===== src/rtl/hpdcache_victim_evict_pkg.sv =====
// Shared configuration, types and helpers for the victim eviction sequencer.
// Optional feature macro: HPDCACHE_VICTIM_EVICT_STATS_EN (eviction counter).
package hpdcache_victim_evict_pkg;

    // Cache configuration: only the user geometry fields are needed here
    typedef struct packed {
        int unsigned ways;
        int unsigned sets;
    } hpdcache_user_cfg_t;

    typedef struct packed {
        hpdcache_user_cfg_t u;
    } hpdcache_cfg_t;

    localparam hpdcache_cfg_t HPDcacheCfg = '{u: '{ways: 4, sets: 64}};

    localparam int HPDCACHE_WAYS  = int'(HPDcacheCfg.u.ways);
    localparam int HPDCACHE_SET_W = (HPDcacheCfg.u.sets > 1) ? $clog2(HPDcacheCfg.u.sets) : 1;
    localparam int HPDCACHE_TAG_W = 20;

    typedef logic [HPDCACHE_SET_W-1:0]                    hpdcache_set_t;
    typedef logic [HPDCACHE_TAG_W-1:0]                    hpdcache_tag_t;
    typedef logic [HPDCACHE_WAYS-1:0]                     hpdcache_way_vector_t;
    typedef logic [HPDCACHE_WAYS-1:0][HPDCACHE_TAG_W-1:0] hpdcache_way_tags_t;

    // Writeback request presented on the evict_* outputs
    typedef struct packed {
        hpdcache_set_t        set;
        hpdcache_tag_t        tag;
        hpdcache_way_vector_t way;
    } hpdcache_evict_req_t;

    // One-hot tag mux: AND-OR so a zero select yields a zero tag
    function automatic hpdcache_tag_t hpdcache_mux_onehot_tag(
        input hpdcache_way_vector_t sel,
        input hpdcache_way_tags_t   tags
    );
        hpdcache_tag_t res;
        res = '0;
        for (int i = 0; i < HPDCACHE_WAYS; i++) begin
            res = res | (tags[i] & {HPDCACHE_TAG_W{sel[i]}});
        end
        return res;
    endfunction

endpackage


===== src/rtl/hpdcache_victim_evict_if.sv =====
// Bundle of all allocation, directory, selector, replacement and eviction
// signals of the victim eviction sequencer. slave = sequencer side,
// master = surrounding cache (miss handler, directory, selector, writeback).
interface hpdcache_victim_evict_if;
    import hpdcache_victim_evict_pkg::*;

    logic                 alloc_req_valid_i;
    logic                 alloc_req_ready_o;
    hpdcache_set_t        alloc_req_set_i;
    logic                 alloc_rsp_valid_o;
    logic                 alloc_rsp_ready_i;
    logic                 alloc_rsp_ok_o;
    hpdcache_way_vector_t alloc_rsp_way_o;

    logic                 dir_rd_o;
    hpdcache_set_t        dir_rd_set_o;
    hpdcache_way_vector_t dir_valid_i;
    hpdcache_way_vector_t dir_dirty_i;
    hpdcache_way_vector_t dir_wback_i;
    hpdcache_way_vector_t dir_fetch_i;
    hpdcache_way_tags_t   dir_tags_i;

    logic                 sel_victim_o;
    hpdcache_way_vector_t sel_victim_way_i;

    logic                 repl_o;
    hpdcache_set_t        repl_set_o;
    hpdcache_way_vector_t repl_way_o;

    logic                 evict_valid_o;
    logic                 evict_ready_i;
    hpdcache_set_t        evict_set_o;
    hpdcache_tag_t        evict_tag_o;
    hpdcache_way_vector_t evict_way_o;
    logic [31:0]          evict_cnt_o;

    modport slave (
        input  alloc_req_valid_i, alloc_req_set_i, alloc_rsp_ready_i,
        input  dir_valid_i, dir_dirty_i, dir_wback_i, dir_fetch_i, dir_tags_i,
        input  sel_victim_way_i, evict_ready_i,
        output alloc_req_ready_o, alloc_rsp_valid_o, alloc_rsp_ok_o, alloc_rsp_way_o,
        output dir_rd_o, dir_rd_set_o, sel_victim_o,
        output repl_o, repl_set_o, repl_way_o,
        output evict_valid_o, evict_set_o, evict_tag_o, evict_way_o, evict_cnt_o
    );

    modport master (
        output alloc_req_valid_i, alloc_req_set_i, alloc_rsp_ready_i,
        output dir_valid_i, dir_dirty_i, dir_wback_i, dir_fetch_i, dir_tags_i,
        output sel_victim_way_i, evict_ready_i,
        input  alloc_req_ready_o, alloc_rsp_valid_o, alloc_rsp_ok_o, alloc_rsp_way_o,
        input  dir_rd_o, dir_rd_set_o, sel_victim_o,
        input  repl_o, repl_set_o, repl_way_o,
        input  evict_valid_o, evict_set_o, evict_tag_o, evict_way_o, evict_cnt_o
    );

endinterface


===== src/rtl/hpdcache_victim_evict.sv =====
// Allocation/eviction sequencer sitting right after the victim selector:
// reads the set's directory, picks the victim, writes back a dirty line if
// needed, answers the miss handler and updates the replacement state.
// Optional feature macro: HPDCACHE_VICTIM_EVICT_STATS_EN (saturating
// 32-bit count of accepted writebacks on evict_cnt_o; tied to 0 otherwise).
module hpdcache_victim_evict
    import hpdcache_victim_evict_pkg::*;
(
    input  logic                  clk_i,
    input  logic                  rst_i,
    hpdcache_victim_evict_if.slave bus
);

    typedef enum logic [1:0] {
        IDLE  = 2'd0,
        DIR   = 2'd1,
        EVICT = 2'd2,
        RESP  = 2'd3
    } state_e;

    state_e               state_q, state_d;
    hpdcache_set_t        set_q, set_d;
    hpdcache_way_vector_t way_q, way_d;
    hpdcache_tag_t        tag_q, tag_d;
    logic                 ok_q, ok_d;

    logic                 req_ready;
    logic                 req_fire;
    logic                 victim_busy;
    logic                 victim_need_evict;
    hpdcache_tag_t        victim_tag;
    hpdcache_evict_req_t  evict_req;

    // Request handshake; ready is masked by reset so nothing is taken while held
    assign req_ready = (state_q == IDLE) & ~rst_i;
    assign req_fire  = bus.alloc_req_valid_i & req_ready;

    // Victim properties, evaluated while the directory data is valid (DIR)
    assign victim_busy       = |(bus.sel_victim_way_i & bus.dir_fetch_i);
    assign victim_need_evict = |(bus.sel_victim_way_i & bus.dir_valid_i &
                                 bus.dir_dirty_i & bus.dir_wback_i);
    assign victim_tag        = hpdcache_mux_onehot_tag(bus.sel_victim_way_i, bus.dir_tags_i);

    assign evict_req = '{set: set_q, tag: tag_q, way: way_q};

    // State register and request context; asynchronous reset drops any request
    always_ff @(posedge clk_i or posedge rst_i) begin
        if (rst_i) begin
            state_q <= IDLE;
            set_q   <= '0;
            way_q   <= '0;
            tag_q   <= '0;
            ok_q    <= 1'b0;
        end else begin
            state_q <= state_d;
            set_q   <= set_d;
            way_q   <= way_d;
            tag_q   <= tag_d;
            ok_q    <= ok_d;
        end
    end

    // Next-state and context update
    always_comb begin
        state_d = state_q;
        set_d   = set_q;
        way_d   = way_q;
        tag_d   = tag_q;
        ok_d    = ok_q;
        case (state_q)
            IDLE: begin
                if (req_fire) begin
                    set_d   = bus.alloc_req_set_i;
                    state_d = DIR;
                end
            end
            DIR: begin
                way_d = bus.sel_victim_way_i;
                tag_d = victim_tag;
                // A line still being fetched cannot be replaced: ask for a retry
                if (victim_busy) begin
                    ok_d    = 1'b0;
                    state_d = RESP;
                end else if (victim_need_evict) begin
                    ok_d    = 1'b0;
                    state_d = EVICT;
                end else begin
                    ok_d    = 1'b1;
                    state_d = RESP;
                end
            end
            EVICT: begin
                if (bus.evict_ready_i) begin
                    ok_d    = 1'b1;
                    state_d = RESP;
                end
            end
            RESP: begin
                if (bus.alloc_rsp_ready_i) begin
                    state_d = IDLE;
                end
            end
            default: state_d = IDLE;
        endcase
    end

    // Outputs decoded from the current state; everything idles at zero
    always_comb begin
        bus.alloc_req_ready_o = req_ready;
        bus.dir_rd_o          = 1'b0;
        bus.dir_rd_set_o      = '0;
        bus.sel_victim_o      = 1'b0;
        bus.evict_valid_o     = 1'b0;
        bus.evict_set_o       = '0;
        bus.evict_tag_o       = '0;
        bus.evict_way_o       = '0;
        bus.alloc_rsp_valid_o = 1'b0;
        bus.alloc_rsp_ok_o    = 1'b0;
        bus.alloc_rsp_way_o   = '0;
        bus.repl_o            = 1'b0;
        bus.repl_set_o        = '0;
        bus.repl_way_o        = '0;
        case (state_q)
            IDLE: begin
                bus.dir_rd_o     = req_fire;
                bus.dir_rd_set_o = req_fire ? bus.alloc_req_set_i : '0;
            end
            DIR: begin
                bus.sel_victim_o = 1'b1;
            end
            EVICT: begin
                bus.evict_valid_o = 1'b1;
                bus.evict_set_o   = evict_req.set;
                bus.evict_tag_o   = evict_req.tag;
                bus.evict_way_o   = evict_req.way;
            end
            RESP: begin
                bus.alloc_rsp_valid_o = 1'b1;
                bus.alloc_rsp_ok_o    = ok_q;
                bus.alloc_rsp_way_o   = ok_q ? way_q : '0;
                // Replacement update only for a real allocation, on the handshake
                if (bus.alloc_rsp_ready_i && ok_q) begin
                    bus.repl_o     = 1'b1;
                    bus.repl_set_o = set_q;
                    bus.repl_way_o = way_q;
                end
            end
            default: ;
        endcase
    end

`ifdef HPDCACHE_VICTIM_EVICT_STATS_EN
    logic [31:0] evict_cnt_q, evict_cnt_d;
    logic        evict_fire;

    assign evict_fire = (state_q == EVICT) & bus.evict_ready_i;

    // Saturating count of accepted writeback requests
    always_comb begin
        evict_cnt_d = evict_cnt_q;
        if (evict_fire && (evict_cnt_q != 32'hFFFF_FFFF)) begin
            evict_cnt_d = evict_cnt_q + 32'd1;
        end
    end

    // Counter register
    always_ff @(posedge clk_i or posedge rst_i) begin
        if (rst_i) begin
            evict_cnt_q <= '0;
        end else begin
            evict_cnt_q <= evict_cnt_d;
        end
    end

    assign bus.evict_cnt_o = evict_cnt_q;
`else
    assign bus.evict_cnt_o = 32'd0;
`endif

endmodule


===== src/flat_wrapper.sv =====
// flat-port wrapper written by rule: the top's interface ports become plain ports
module hpdcache_victim_evict_flat import hpdcache_victim_evict_pkg::*;
  (clk_i, rst_i, bus_alloc_req_valid_i, bus_alloc_req_set_i, bus_alloc_rsp_ready_i, bus_dir_valid_i, bus_dir_dirty_i, bus_dir_wback_i, bus_dir_fetch_i, bus_dir_tags_i, bus_sel_victim_way_i, bus_evict_ready_i, bus_alloc_req_ready_o, bus_alloc_rsp_valid_o, bus_alloc_rsp_ok_o, bus_alloc_rsp_way_o, bus_dir_rd_o, bus_dir_rd_set_o, bus_sel_victim_o, bus_repl_o, bus_repl_set_o, bus_repl_way_o, bus_evict_valid_o, bus_evict_set_o, bus_evict_tag_o, bus_evict_way_o, bus_evict_cnt_o);
  hpdcache_victim_evict_if bus_i ();
  input  logic clk_i;
  input  logic rst_i;
  input wire logic [$bits(bus_i.alloc_req_valid_i)-1:0] bus_alloc_req_valid_i;
  input wire logic [$bits(bus_i.alloc_req_set_i)-1:0] bus_alloc_req_set_i;
  input wire logic [$bits(bus_i.alloc_rsp_ready_i)-1:0] bus_alloc_rsp_ready_i;
  input wire logic [$bits(bus_i.dir_valid_i)-1:0] bus_dir_valid_i;
  input wire logic [$bits(bus_i.dir_dirty_i)-1:0] bus_dir_dirty_i;
  input wire logic [$bits(bus_i.dir_wback_i)-1:0] bus_dir_wback_i;
  input wire logic [$bits(bus_i.dir_fetch_i)-1:0] bus_dir_fetch_i;
  input wire logic [$bits(bus_i.dir_tags_i)-1:0] bus_dir_tags_i;
  input wire logic [$bits(bus_i.sel_victim_way_i)-1:0] bus_sel_victim_way_i;
  input wire logic [$bits(bus_i.evict_ready_i)-1:0] bus_evict_ready_i;
  output wire logic [$bits(bus_i.alloc_req_ready_o)-1:0] bus_alloc_req_ready_o;
  output wire logic [$bits(bus_i.alloc_rsp_valid_o)-1:0] bus_alloc_rsp_valid_o;
  output wire logic [$bits(bus_i.alloc_rsp_ok_o)-1:0] bus_alloc_rsp_ok_o;
  output wire logic [$bits(bus_i.alloc_rsp_way_o)-1:0] bus_alloc_rsp_way_o;
  output wire logic [$bits(bus_i.dir_rd_o)-1:0] bus_dir_rd_o;
  output wire logic [$bits(bus_i.dir_rd_set_o)-1:0] bus_dir_rd_set_o;
  output wire logic [$bits(bus_i.sel_victim_o)-1:0] bus_sel_victim_o;
  output wire logic [$bits(bus_i.repl_o)-1:0] bus_repl_o;
  output wire logic [$bits(bus_i.repl_set_o)-1:0] bus_repl_set_o;
  output wire logic [$bits(bus_i.repl_way_o)-1:0] bus_repl_way_o;
  output wire logic [$bits(bus_i.evict_valid_o)-1:0] bus_evict_valid_o;
  output wire logic [$bits(bus_i.evict_set_o)-1:0] bus_evict_set_o;
  output wire logic [$bits(bus_i.evict_tag_o)-1:0] bus_evict_tag_o;
  output wire logic [$bits(bus_i.evict_way_o)-1:0] bus_evict_way_o;
  output wire logic [$bits(bus_i.evict_cnt_o)-1:0] bus_evict_cnt_o;
  assign bus_i.alloc_req_valid_i = bus_alloc_req_valid_i;
  assign bus_i.alloc_req_set_i = bus_alloc_req_set_i;
  assign bus_i.alloc_rsp_ready_i = bus_alloc_rsp_ready_i;
  assign bus_i.dir_valid_i = bus_dir_valid_i;
  assign bus_i.dir_dirty_i = bus_dir_dirty_i;
  assign bus_i.dir_wback_i = bus_dir_wback_i;
  assign bus_i.dir_fetch_i = bus_dir_fetch_i;
  assign bus_i.dir_tags_i = bus_dir_tags_i;
  assign bus_i.sel_victim_way_i = bus_sel_victim_way_i;
  assign bus_i.evict_ready_i = bus_evict_ready_i;
  assign bus_alloc_req_ready_o = bus_i.alloc_req_ready_o;
  assign bus_alloc_rsp_valid_o = bus_i.alloc_rsp_valid_o;
  assign bus_alloc_rsp_ok_o = bus_i.alloc_rsp_ok_o;
  assign bus_alloc_rsp_way_o = bus_i.alloc_rsp_way_o;
  assign bus_dir_rd_o = bus_i.dir_rd_o;
  assign bus_dir_rd_set_o = bus_i.dir_rd_set_o;
  assign bus_sel_victim_o = bus_i.sel_victim_o;
  assign bus_repl_o = bus_i.repl_o;
  assign bus_repl_set_o = bus_i.repl_set_o;
  assign bus_repl_way_o = bus_i.repl_way_o;
  assign bus_evict_valid_o = bus_i.evict_valid_o;
  assign bus_evict_set_o = bus_i.evict_set_o;
  assign bus_evict_tag_o = bus_i.evict_tag_o;
  assign bus_evict_way_o = bus_i.evict_way_o;
  assign bus_evict_cnt_o = bus_i.evict_cnt_o;
  hpdcache_victim_evict u_core (.clk_i(clk_i), .rst_i(rst_i), .bus(bus_i));
endmodule

===== config.mk =====
export PLATFORM = ihp-sg13g2
export DESIGN_NAME = hpdcache_victim_evict_flat
export DESIGN_NICKNAME = d
export VERILOG_FILES = /design/src/rtl/hpdcache_victim_evict_pkg.sv /design/src/rtl/hpdcache_victim_evict_if.sv /design/src/rtl/hpdcache_victim_evict.sv /design/src/flat_wrapper.sv
export SDC_FILE = /design/constraint.sdc
export NUM_CORES = 1
export LEC_CHECK = 0
export ABC_AREA = 1
export BUFFER_PORTS_ARGS = -buffer_cell sg13g2_buf_2
export CELL_PAD_IN_SITES_DETAIL_PLACEMENT = 1
export CELL_PAD_IN_SITES_GLOBAL_PLACEMENT = 2
export CORE_ASPECT_RATIO = 0.75
export CORE_MARGIN = 22
export CORE_UTILIZATION = 23
export CTS_CLUSTER_SIZE = 8
export DETAILED_ROUTE_END_ITERATION = 16
export PLACE_DENSITY = 0.95
export REMOVE_ABC_BUFFERS = 1
export SYNTH_ARGS = -nofsm -noshare
export SYNTH_HDL_FRONTEND = slang
export SYNTH_SLANG_ARGS = --single-unit
export TNS_END_PERCENT = 20

===== constraint.sdc =====
create_clock -name clk_i -period 2.3 [get_ports clk_i]
set_clock_uncertainty 0.05 [all_clocks]
set_input_delay 0.46 -clock clk_i [delete_from_list [all_inputs] [get_ports clk_i]]
set_output_delay 0.46 -clock clk_i [all_outputs]
set_load 0.03 [all_outputs]

Word-level counts from Yosys, hierarchy flattened
Index checks and enable logic that the tools add are counted.
{"block": "classes", "n_eq_ne": 6, "muxes": 28, "n_bitwise": 14, "reduce_logical": 8}
{"operator": "AND 20 bit", "count": 4}
{"operator": "bitwise OR 20 bit", "count": 3}
{"operator": "2-to-1 mux 6 bit", "count": 5}
{"operator": "2-to-1 mux 20 bit", "count": 1}
{"operator": "2-to-1 mux 4 bit", "count": 5}
{"operator": "AND 4 bit", "count": 4}
{"operator": "2-to-1 mux 1 bit", "count": 11}
{"operator": "2-to-1 mux 2 bit", "count": 4}
{"operator": "case mux 2 bit (4 select lines)", "count": 1}
{"operator": "OR reduction 4 bit", "count": 2}
{"operator": "== test 2 bit, second input constant", "count": 2}
{"operator": "!= test 2 bit, second input constant", "count": 2}
{"operator": "AND reduction 2 bit", "count": 2}
{"operator": "AND reduction 3 bit", "count": 1}
{"operator": "AND 1 bit", "count": 2}
{"operator": "== test 2 x 1 -> 1 bit, second input constant", "count": 1}
{"operator": "logical NOT 2 bit", "count": 1}
{"operator": "!= test 2 x 1 -> 1 bit, second input constant", "count": 1}
{"operator": "case mux 1 bit (2 select lines)", "count": 1}
{"operator": "nonzero test 2 bit", "count": 1}
{"operator": "logical AND 1 bit", "count": 1}
{"operator": "inverter 1 bit", "count": 1}
{"block": "word_totals", "register_bits": 33, "in_bits": 111, "out_inout_bits": 89, "word_cells": 61}

Logic depth before layout (Yosys ltp)
Gate-level depths: netlist (run 1).
{"block": "logic_depth", "word_depth": 7, "ltp_mapped": 7, "ltp_nobuf": 7}

Least setup slack after synthesis (run 1)
Ideal clock, no wire load.
{"block": "synth_timing", "path_type": "input to output", "start": "input rst_i", "end": "output bus_dir_rd_set_o[0]", "arrival_ns": 1.035, "t_required_ns": 1.790, "setup_slack_ns": 0.755, "path_stages": 4, "n_path_buf": 1, "cell_sequence": "nor3_2 > nand2_2 > buf_4 > nor2b_2"}
{"block": "synth_via", "elab_chain_len": 5}
{"element": "from (decl)", "line": "flat_wrapper.sv:6", "text": "input logic rst_i;"}
{"element": "inverter 1 bit", "line": "hpdcache_victim_evict.sv:35", "text": "assign req_ready = (state_q == IDLE) & ~rst_i;"}
{"element": "AND 1 bit", "line": "hpdcache_victim_evict.sv:35"}
{"element": "AND 1 bit", "line": "hpdcache_victim_evict.sv:36", "text": "assign req_fire = bus.alloc_req_valid_i & req_ready;"}
{"element": "2-to-1 mux 6 bit", "line": "hpdcache_victim_evict.sv:126", "text": "bus.dir_rd_set_o = req_fire ? bus.alloc_req_set_i : '0;"}
{"element": "2-to-1 mux 6 bit", "line": "hpdcache_victim_evict.sv:123", "text": "case (state_q)"}
{"element": "to (decl)", "line": "flat_wrapper.sv:22", "text": "output wire logic [$bits(bus_i.dir_rd_set_o)-1:0] bus_dir_rd_set_o;"}
Every way passes these cells.

Worst setup path after layout (run 1)
{"block": "layout_timing", "start": "register u_core.state_q[1]", "end": "output bus_repl_way_o[2]"}
{"block": "layout_via", "elab_chain_len": 2}
{"element": "from (decl)", "line": "hpdcache_victim_evict.sv:21", "text": "state_e state_q, state_d;"}
{"element": "from (signal assigned)", "line": "hpdcache_victim_evict.sv:55", "text": "state_q <= state_d;"}
{"element": "== test 2 bit", "line": "hpdcache_victim_evict.sv:123"}
{"element": "2-to-1 mux 4 bit", "line": "hpdcache_victim_evict.sv:123"}
{"element": "to (decl)", "line": "flat_wrapper.sv:26", "text": "output wire logic [$bits(bus_i.repl_way_o)-1:0] bus_repl_way_o;"}
Every way passes these cells.

==> impl_metrics.yaml, run 1 <==
min_path:
  min_path_type: "reg -> reg"
  hold_depth: 2
  min_from: "u_core.tag_q[0]$_DFFE_PP0P_"
  hold_path_end: "u_core.tag_q[0]$_DFFE_PP0P_"
floorplan:
  ios: 200
  taps: 0
  chipHeight_um: 162.0
  rows: 31
  die_area_um2: 32600
  initial_core_util_pct: 23.20
  coreArea_um2: 18390
  die_x_um: 201.3
detailed_routing:
  metal4WireLength_um: 132
  antenna_left: 0
  wire_per_inst_um: 28.39
  drt_wl_total_um: 16040
  drc_errors: 0
  viasPerCell: 4.805
  drtIter0Drc: 100
  drt_first_pass_iters: 4
  num_vias: 2715
  drt-metal2-wl_um: 8751
  metal3WireLength_um: 7158
clocking:
  htree_levels: 3
  insertion_delay_ps: 170
  ctsResizeCount: 0
  cts-root-buf: "buf_8"
  clock_sinks: 33
  cts_tree: "done"
  ctsHoldBuffers: 0
  clkTransAtPathRegs_ps: 30
  cts_buffers: 9
  clockBufferDepth: 2
  cts_setup_buffers: 0
sta:
  rsz0062_at_grt: "false"
  relSlewSlack_pct: 89.36
  min_period_ps: 1703
  setup_violations: 0
  timing.final.crit_share_pct: 74.05
  maxSlewViolCount: 0
  tightest_slew_ps: 266.7
  drv_fanout: 0
  timing.setup.tns_ps: 0
  final-hold-violation-count: 0
  max_freq_mhz: 587.1
grt:
  grt_pass1_wl_um: 22840
  gr-total-overflow: 0
  grt_max_degree: 9
  grt_use_total_pct: 6.384
  antenna_found_initial: 0
  grt_pass1_vias: 3059
layout:
  fill_cells: 1496
  final-seq-area_um2: 1617
  antennaDiodeCount: 0
  area_growth_pct: 42.09
  multi_input_area_um2: 1998
  layout.nets: 671
  drive_gt1_share_pct: 33.10
logic_synthesis:
  postSynthCellCount: 368
  synth.most_common_cell: "nand2_1"
  ys_seq_elements: 33
  yosysSeqAreaShare_pct: 37.88
  synth_top_area_share_pct: 37.88
  netlist_area_um2: 4267
  synthFlopType: "dfrbpq_1"
  synth_warnings: 1
  avgSynthCellArea_um2: 11.60
  synthDistinctLibCells: 22
  synth_commonest_cells: "nand2_1 (124), nor2_1 (53), buf_1 (43), inv_1 (36), dfrbpq_1 (33)"
  yosys.area.top_type: "dfrbpq_1"
  synth.area.top_cells: "dfrbpq_1 (38%), nand2_1 (21%), nor2_1 (9.0%), buf_1 (7.3%), o21ai_1 (5.3%)"
setup_path:
  timing.rr.start: "u_core.state_q[0]$_DFFE_PP0P_"
  cp.arrival_ps: 1190
  required_ps: 1790
  crit_path_start_kind: "register"
  r2r_end: "u_core.tag_q[7]$_DFFE_PP0P_"
  end_kind: "primary output"
  path_max_fanout: 8
  r2r_slack_ps: 950
  crit_type: "reg -> out"
  ff2ff_path_depth: 7
placement:
  place_congestion: 0.5783
  port_buffers: 167
  dp_hpwl_um: 14180
run:
  cap_violations: 0
pwr:
  totalPowerFinal_mw: 2.932
  vdd_drop_max_mv: 5.925
  p_leak_nw: 735.6
  power_density_nw_per_um2: 483.5
run_status:
  status: "finished clean"
stage by stage:
step                instances  hold WS (ps)  setup WS, ps  util (%)  cell area, µm²
floorplan                 349         230.1         360.4         -            4057
global placement          549         242.2         626.7     31.61            5813
detailed placement        549         246.6         583.1     31.61            5813
CTS                       565         255.3         579.4     32.97            6064
global route              565         264.8         429.7     32.97            6064
finish                    565         249.5         596.8     32.97            6064
flip-flops by register name (all words and copies together), names as in the netlist:
signal,count
u_core.tag_q,20
u_core.set_q,6
u_core.way_q,4
u_core.state_q,2
u_core.ok_q,1
worst max-delay path, cell delays in order (launching register included):
cell,delay (ps)
dfrbpq_1,230
nand2_1,110
inv_2,60
nand2_2,110
nor2_2,90
inv_2,50
buf_1,150
nor2_1,100
buf_2,140
cell families (layout without fill, tap and decap cells):
kind of cell	after synthesis	after routing	share of synthesized area (%)
simple gates	213	213	39.29
other cells	1	32	0.1701
compound gates	33	33	7.526
buf+inv	88	254	15.14
flops	33	33	37.88
report_power, final:
| part | internal (mW) | switching [mW] | total (mW) |
|---|---|---|---|
| clock | 0.296 | 0.170 | 0.466 |
| sequential | 1.18 | 0.0643 | 1.25 |
| combinational | 0.404 | 0.816 | 1.22 |
routing by layer:
metal	global-route usage [%]	vias to the layer above	share of wire (%)
Metal5	0	-	0
Metal4	0	0	0.82
Metal3	10.30	23	45
Metal2	15.81	1205	55
Metal1	-	1487	-
layout make-up:
class / count / area share, %
inverters: 38 / 3.471
tie cells: 32 / 3.830
repair buffers: 200 / 28.96
clock inverters: 7 / 0.6284
multi-input cells: 246 / 32.94
clock buffers: 9 / 3.501
flip-flops and latches: 33 / 26.66
worst max path at each step:
stage	start	end	slack, ps	cells after the start
floorplan	u_core.state_q[0]$_DFFE_PP0P_	bus_sel_victim_o	360	2
global placement	rst_i	bus_dir_rd_set_o[5]	630	6
CTS	rst_i	bus_dir_rd_set_o[5]	580	6
finish	u_core.state_q[1]$_DFFE_PP0P_	bus_repl_way_o[2]	600	8
global route	u_core.state_q[1]$_DFFE_PP0P_	bus_repl_set_o[1]	430	8
detailed placement	rst_i	bus_dir_rd_set_o[5]	580	6
placed cells by master (no fill, tap or decap), types with 4 or more instances in the layout:
cell      count
a21o_1        6
o21ai_1      25
nor2b_1       4
nand4_1      20
nand2_1     124
dfrbpq_1     33
inv_1        43
tielo        32
buf_2       168
buf_1        32
nor2_1       53
buf_8         9
No activity file was read; power rests on OpenSTA's default activity.
==> inputs of run 2 (changes only) <==
ABC_AREA = 0   (was 1)
CORE_UTILIZATION = 20   (was 23)
PLACE_DENSITY = 0.89   (was 0.95)
clock period = 1.4 ns   (was 2.3 ns; I/O delays follow)
==> run 2 against run 1 <==
Compared with the run above: synthesized area down 9.5%; critical path depth down 3; routed wire length down 0.42%; largest cell class is now buffers; synthesized cell count down 31%; power up 72%; worst setup slack worse by 500 ps; via count down 9.9%; largest power group is now combinational cells; critical path type unchanged; cell count down 19%.
==> impl_metrics.yaml, run 2 <==
grt:
  grt_max_degree: 9
  gr-total-overflow: 0
  antenna_found_initial: 0
  grtUsagemetal4_pct: 0
  grt_pass1_vias: 2699
  grtUsagemetal2_pct: 16.08
  grt_pass1_wl_um: 22020
  grt-busiest-layer: "Metal2"
  grt_use_metal3_pct: 9.237
  grt_use_total_pct: 6.112
detailed_routing:
  drt_wl_total_um: 15970
  drc_errors: 0
  drtIter0Drc: 80
  metal3WireLength_um: 6698
  drt-metal2-wl_um: 9166
  wire_per_inst_um: 35.11
  metal4WireLength_um: 109
  viasPerCell: 5.376
  num_vias: 2446
  drt_first_pass_iters: 4
  antenna_left: 0
logic_synthesis:
  yosys.area.top_type: "dfrbpq_1"
  synthDistinctLibCells: 22
  synthSimpleGateAreaFrac_pct: 16.31
  synth_top_area_share_pct: 41.89
  netlist_area_um2: 3861
  synth_commonest_cells: "and2_1 (53), buf_1 (44), a22oi_1 (42), dfrbpq_1 (33)"
  synth_xor_area_share_pct: 0
  ys_seq_elements: 33
  synth.area.top_cells: "dfrbpq_1 (42%), and2_1 (12%), a22oi_1 (12%), buf_1 (8.3%), a21o_1 (6.9%)"
  synth.most_common_cell: "and2_1"
  synth_warnings: 1
  synth_comb_area_leader: "compound AO/OA/AOI/OAI gates"
  synth_compound_area_share_pct: 24.64
  synthMuxAreaShare_pct: 4.701
  yosysSeqAreaShare_pct: 41.89
  postSynthCellCount: 253
  synthFlopType: "dfrbpq_1"
  avgSynthCellArea_um2: 15.26
floorplan:
  ios: 200
  taps: 0
  die_area_um2: 33590
  rows: 31
  coreArea_um2: 18790
  chipHeight_um: 164.3
  initial_core_util_pct: 20.55
  die_x_um: 204.4
layout:
  multi_input_area_um2: 1767
  final_util_pct: 30.60
  drive_gt1_share_pct: 41.76
  fill_cells: 1449
  final-seq-area_um2: 1620
  largestRegisters: "u_core.tag_q x20, u_core.set_q x6, u_core.way_q x4"
  regMostFlops: "u_core.tag_q"
  area_growth_pct: 48.87
  final_common_cell: "buf_2"
  antennaDiodeCount: 0
  layout.nets: 561
  mostFrequentLayoutCells: "buf_2 (172), and2_1 (51), a22oi_1 (42)"
  largest_reg_flops: 20
pwr:
  power_density_nw_per_um2: 877.3
  p_sw_share_pct: 33.68
  p_leak_nw: 802.9
  seqPwrFrac_pct: 42.2
  switchingPower_mw: 1.698
  p_comb_share_pct: 42.5
  vdd_drop_max_mv: 7.784
  pwr-share-clk_pct: 15.4
  p_int_mw: 3.344
min_path:
  min_path_type: "in -> reg"
  min_from: "bus_alloc_rsp_ready_i"
sta:
  max_freq_mhz: 765.3
  timing.final.crit_share_pct: 93.33
  setup_violations: 0
  holdWs_ps: 210.5
  rsz0062_at_grt: "false"
  maxSlewViolCount: 0
  tightest_slew_ps: 221.6
  relSlewSlack_pct: 91.16
  final-hold-violation-count: 0
  drv_fanout: 0
  min_period_ps: 1307
run_status:
  status: "finished clean"
setup_path:
  end_kind: "primary output"
  path_max_fanout: 7
  required_ps: 1070
  startpoint: "u_core.state_q[1]$_DFFE_PP0P_"
  cp.arrival_ps: 980
  timing.rr.start: "u_core.state_q[1]$_DFFE_PP0P_"
  crit_type: "reg -> out"
  crit_path_start_kind: "register"
clocking:
  insertion_delay_ps: 170
  ctsHoldBuffers: 0
  cts-root-buf: "buf_8"
  clock_sinks: 33
  htree_levels: 3
  cts_tree: "done"
  cts_buffers: 9
  clockBufferDepth: 2
  clkTransAtPathRegs_ps: 30
placement:
  place_congestion: 0.6088
  port_buffers: 167
  dp_hpwl_um: 13970
run:
  cap_violations: 0
run 2: cell count changes in the layout (fill, tap and decap cells not counted), sizes merged, moves of 15 or more:
cell | previous run | this run
nand2 | 127 | 2
and2 | 0 | 53
nor2 | 54 | 1
a22oi | 0 | 42
inv | 45 | 10
o21ai | 25 | 1
a21oi | 2 | 21
a21o | 6 | 21
run 2: power by group through the flow:
stage | clock, mW | sequential [mW] | combinational, mW
2_1_floorplan | 0 | 2.07 | 1.27
5_1_grt | 0.836 | 2.17 | 2.33
4_1_cts | 0.791 | 2.14 | 2.16
3_3_place_gp | 0 | 2.13 | 2.10
3_5_place_dp | 0 | 2.14 | 2.14
6_report | 0.776 | 2.13 | 2.14
run 2: per-stage QoR:
stage          instances  power (mW)  setup TNS [ps]  worst slack [ps]  cell area (µm²)
6_report             455       5.043               0             93.36             5748
5_1_grt              455       5.333               0            0.4983             5748
4_1_cts              451       5.084               0             5.643             5701
3_5_place_dp         435       4.285               0             93.28             5443
3_3_place_gp         435       4.232               0             113.2             5443
2_1_floorplan        232       3.346           -6807            -289.5             3629
run 2: worst paths after layout:
| path | slack, ps | end | cells after the start |
|---|---|---|---|
| max | 90 | bus_dir_rd_set_o[5] | 5 |
| min reg2reg | 260 | u_core.tag_q[14]$_DFFE_PP0P_ | 1 |
| min | 210 | u_core.state_q[1]$_DFFE_PP0P_ | 2 |
| max reg2reg | 250 | u_core.tag_q[3]$_DFFE_PP0P_ | 6 |
| max in group asynchronous | 560 | u_core.tag_q[2]$_DFFE_PP0P_ | 4 |
| min in group asynchronous | 420 | u_core.way_q[2]$_DFFE_PP0P_ | 2 |
run 2: final cells by class:
class / count / area share, %
inverter: 3 / 0.2841
multi-input combinational: 164 / 30.74
clock inverter: 7 / 0.6629
clock buffer: 9 / 3.693
sequential: 33 / 28.19
timing repair buffer: 207 / 32.39
tie: 32 / 4.040
run 2: kinds of logic (layout without fill, tap and decap cells):
logic type,Yosys count,count (layout)
AND/OR/NAND/NOR,67,67
multiplexers,10,10
AO/OA/AOI/OAI,87,87
flip-flops,33,33
buffers and inverters,55,226
other,1,32
run 2: what timing repair did:
action                                  4_1_cts  5_1_grt
endpoints found under the setup margin       26       33
setup buffers                                 0        4
hold endpoints to repair                      0        0
gates resized for setup                       4        6
pin swaps                                     0        2
run 2: metal layers:
layer | up-vias | part of all wire [%]
Metal2 | 1156 | 57
Metal3 | 19 | 42
Metal4 | 0 | 0.68
Metal1 | 1271 | -
Metal5 | - | 0
run 2: worst max-delay path: stages (launching register included):
cell      delay [ps]
dfrbpq_2         200
nor3_2           120
and2_2           160
buf_2            120
and2_1           100
buf_2            110
==> inputs of run 3 (changes only) <==
REMOVE_ABC_BUFFERS = unset   (was 1)
==> run 3 against run 2 <==
Compared with the run above: largest cell class unchanged; core utilization rose by 0.22 points; global-route usage is essentially flat; cell count decreased by 0.22%; worst setup slack barely moved; worst hold slack gained 8.8 ps; non-clock buffer count down 1; combinational power about the same; clock-buffer cell count unchanged; sequential power is essentially flat; register-to-register slack gained 30 ps; critical path type unchanged; maximum frequency is essentially flat; via count decreased by 1.1%.
==> impl_metrics.yaml, run 3 (same netlist as run 2, synthesis figures left out) <==
clocking:
  cts_tree: "done"
  cts_buffers: 9
  clockBufferDepth: 2
  clock_sinks: 33
  insertion_delay_ps: 160
  clkTransAtPathRegs_ps: 30
  ctsHoldBuffers: 0
  htree_levels: 3
  cts-root-buf: "buf_8"
layout:
  antennaDiodeCount: 0
  finalNonFillerCells: 454
  layout.nets: 560
  regMostFlops: "u_core.tag_q"
  largest_reg_flops: 20
  area_growth_pct: 49.95
  mostFrequentLayoutCells: "buf_2 (172), and2_1 (51), a22oi_1 (42)"
  drive_gt1_share_pct: 43.17
  largestRegisters: "u_core.tag_q x20, u_core.set_q x6, u_core.way_q x4"
  final_common_cell: "buf_2"
setup_path:
  cp.arrival_ps: 980
  r2r_slack_ps: 280
  slowest_stage: "dfrbpq_2"
  path_max_fanout: 8
  end_kind: "primary output"
  critical_path.cell_chain: "and3_1 -> and2_2 -> buf_8 -> and2_1 -> buf_2"
  required_ps: 1070
  crit_type: "reg -> out"
  cp_slowest_stage_delay_ps: 230
  crit_path_start_kind: "register"
detailed_routing:
  drt_first_pass_iters: 4
  wire_per_inst_um: 34.67
  drt_wl_total_um: 15740
  num_vias: 2418
  drtIter0Drc: 94
  drc_errors: 0
  viasPerCell: 5.326
  antenna_left: 0
sta:
  timing.final.crit_share_pct: 93.35
  min_period_ps: 1307
  maxSlewViolCount: 0
  drv_fanout: 0
  tightest_slew_ps: 228.8
  final-hold-violation-count: 0
  timing.setup.tns_ps: 0
  setup_violations: 0
  rsz0062_at_grt: "false"
  max_freq_mhz: 765.2
  relSlewSlack_pct: 90.88
  setup_slack_ps: 93.09
grt:
  grt_pass1_vias: 2709
  gr-total-overflow: 0
  grt_use_total_pct: 6.097
  antenna_found_initial: 0
  grt_pass1_wl_um: 22280
  grt_max_degree: 9
placement:
  port_buffers: 167
  dp.cells: 438
  dp_slack_ps: 70.17
  place_congestion: 0.6329
  dp_hpwl_um: 13910
pwr:
  power_density_nw_per_um2: 874.3
  vdd_drop_max_mv: 5.408
  p_leak_nw: 806.0
floorplan:
  initial_core_util_pct: 20.55
  rows: 31
  die_x_um: 204.4
  ios: 200
  coreArea_um2: 18790
  taps: 0
  die_area_um2: 33590
  chipHeight_um: 164.3
run:
  cap_violations: 0
min_path:
  min_path_type: "in -> reg"
run_status:
  status: "finished clean"
[run 3: what timing repair did]
item / in CTS / in global routing
setup buffers: 0 / 0
resized for setup: 8 / 8
setup endpoints to repair: 34 / 32
pin swaps: 0 / 1
[run 3: per-layer routing]
metal / vias up / wire (µm) / track usage (%)
Metal5: - / 0 / 0
Metal4: 0 / 160 / 0
Metal3: 26 / 6858 / 9.472
Metal2: 1123 / 8721 / 15.70
Metal1: 1269 / - / -
[run 3: power breakdown]
part	internal (mW)	switching, mW
Clock	0.486	0.280
Sequential	1.94	0.197
Combinational	0.933	1.22
[run 3: per-stage QoR]
step | power, mW | hold WS [ps] | utilization, % | area [µm²]
finish | 5.062 | 219.3 | 30.82 | 5790
global route | 5.353 | 214.2 | 30.82 | 5790
CTS | 5.097 | 215.0 | 30.61 | 5750
detailed placement | 4.273 | 251.7 | 29.13 | 5472
global placement | 4.218 | 248.6 | 29.13 | 5472
floorplan | 3.453 | 240.2 | - | 4086
[run 3: cell type report]
cell class,instances,area (µm²)
timing repair buffer,206,1900
multi-input combinational,164,1771
inverter,3,16.33
sequential,33,1620
clock buffer,9,212.3
clock inverter,7,38.10
fill,1432,13000
tie,32,232.2
[run 3: worst paths after layout]
check                                                   start                             to  depth (start not counted)
max in group asynchronous                               rst_i   u_core.tag_q[13]$_DFFE_PP0P_                          4
worst max register to register  u_core.state_q[0]$_DFFE_PP0P_    u_core.set_q[0]$_DFFE_PP0P_                          5
worst min-delay path                    bus_alloc_rsp_ready_i  u_core.state_q[1]$_DFFE_PP0P_                          2
min in group asynchronous                               rst_i    u_core.set_q[5]$_DFFE_PP0P_                          2
worst min register to register   u_core.tag_q[13]$_DFFE_PP0P_   u_core.tag_q[13]$_DFFE_PP0P_                          1
worst max-delay path            u_core.state_q[0]$_DFFE_PP0P_              bus_repl_set_o[0]                          5
[run 3: worst max-delay path: cells and delay by family, from the launching register on]
kind,cells,cell delay (ps)
flops,1,230
simple gates,3,370
buf+inv,2,210
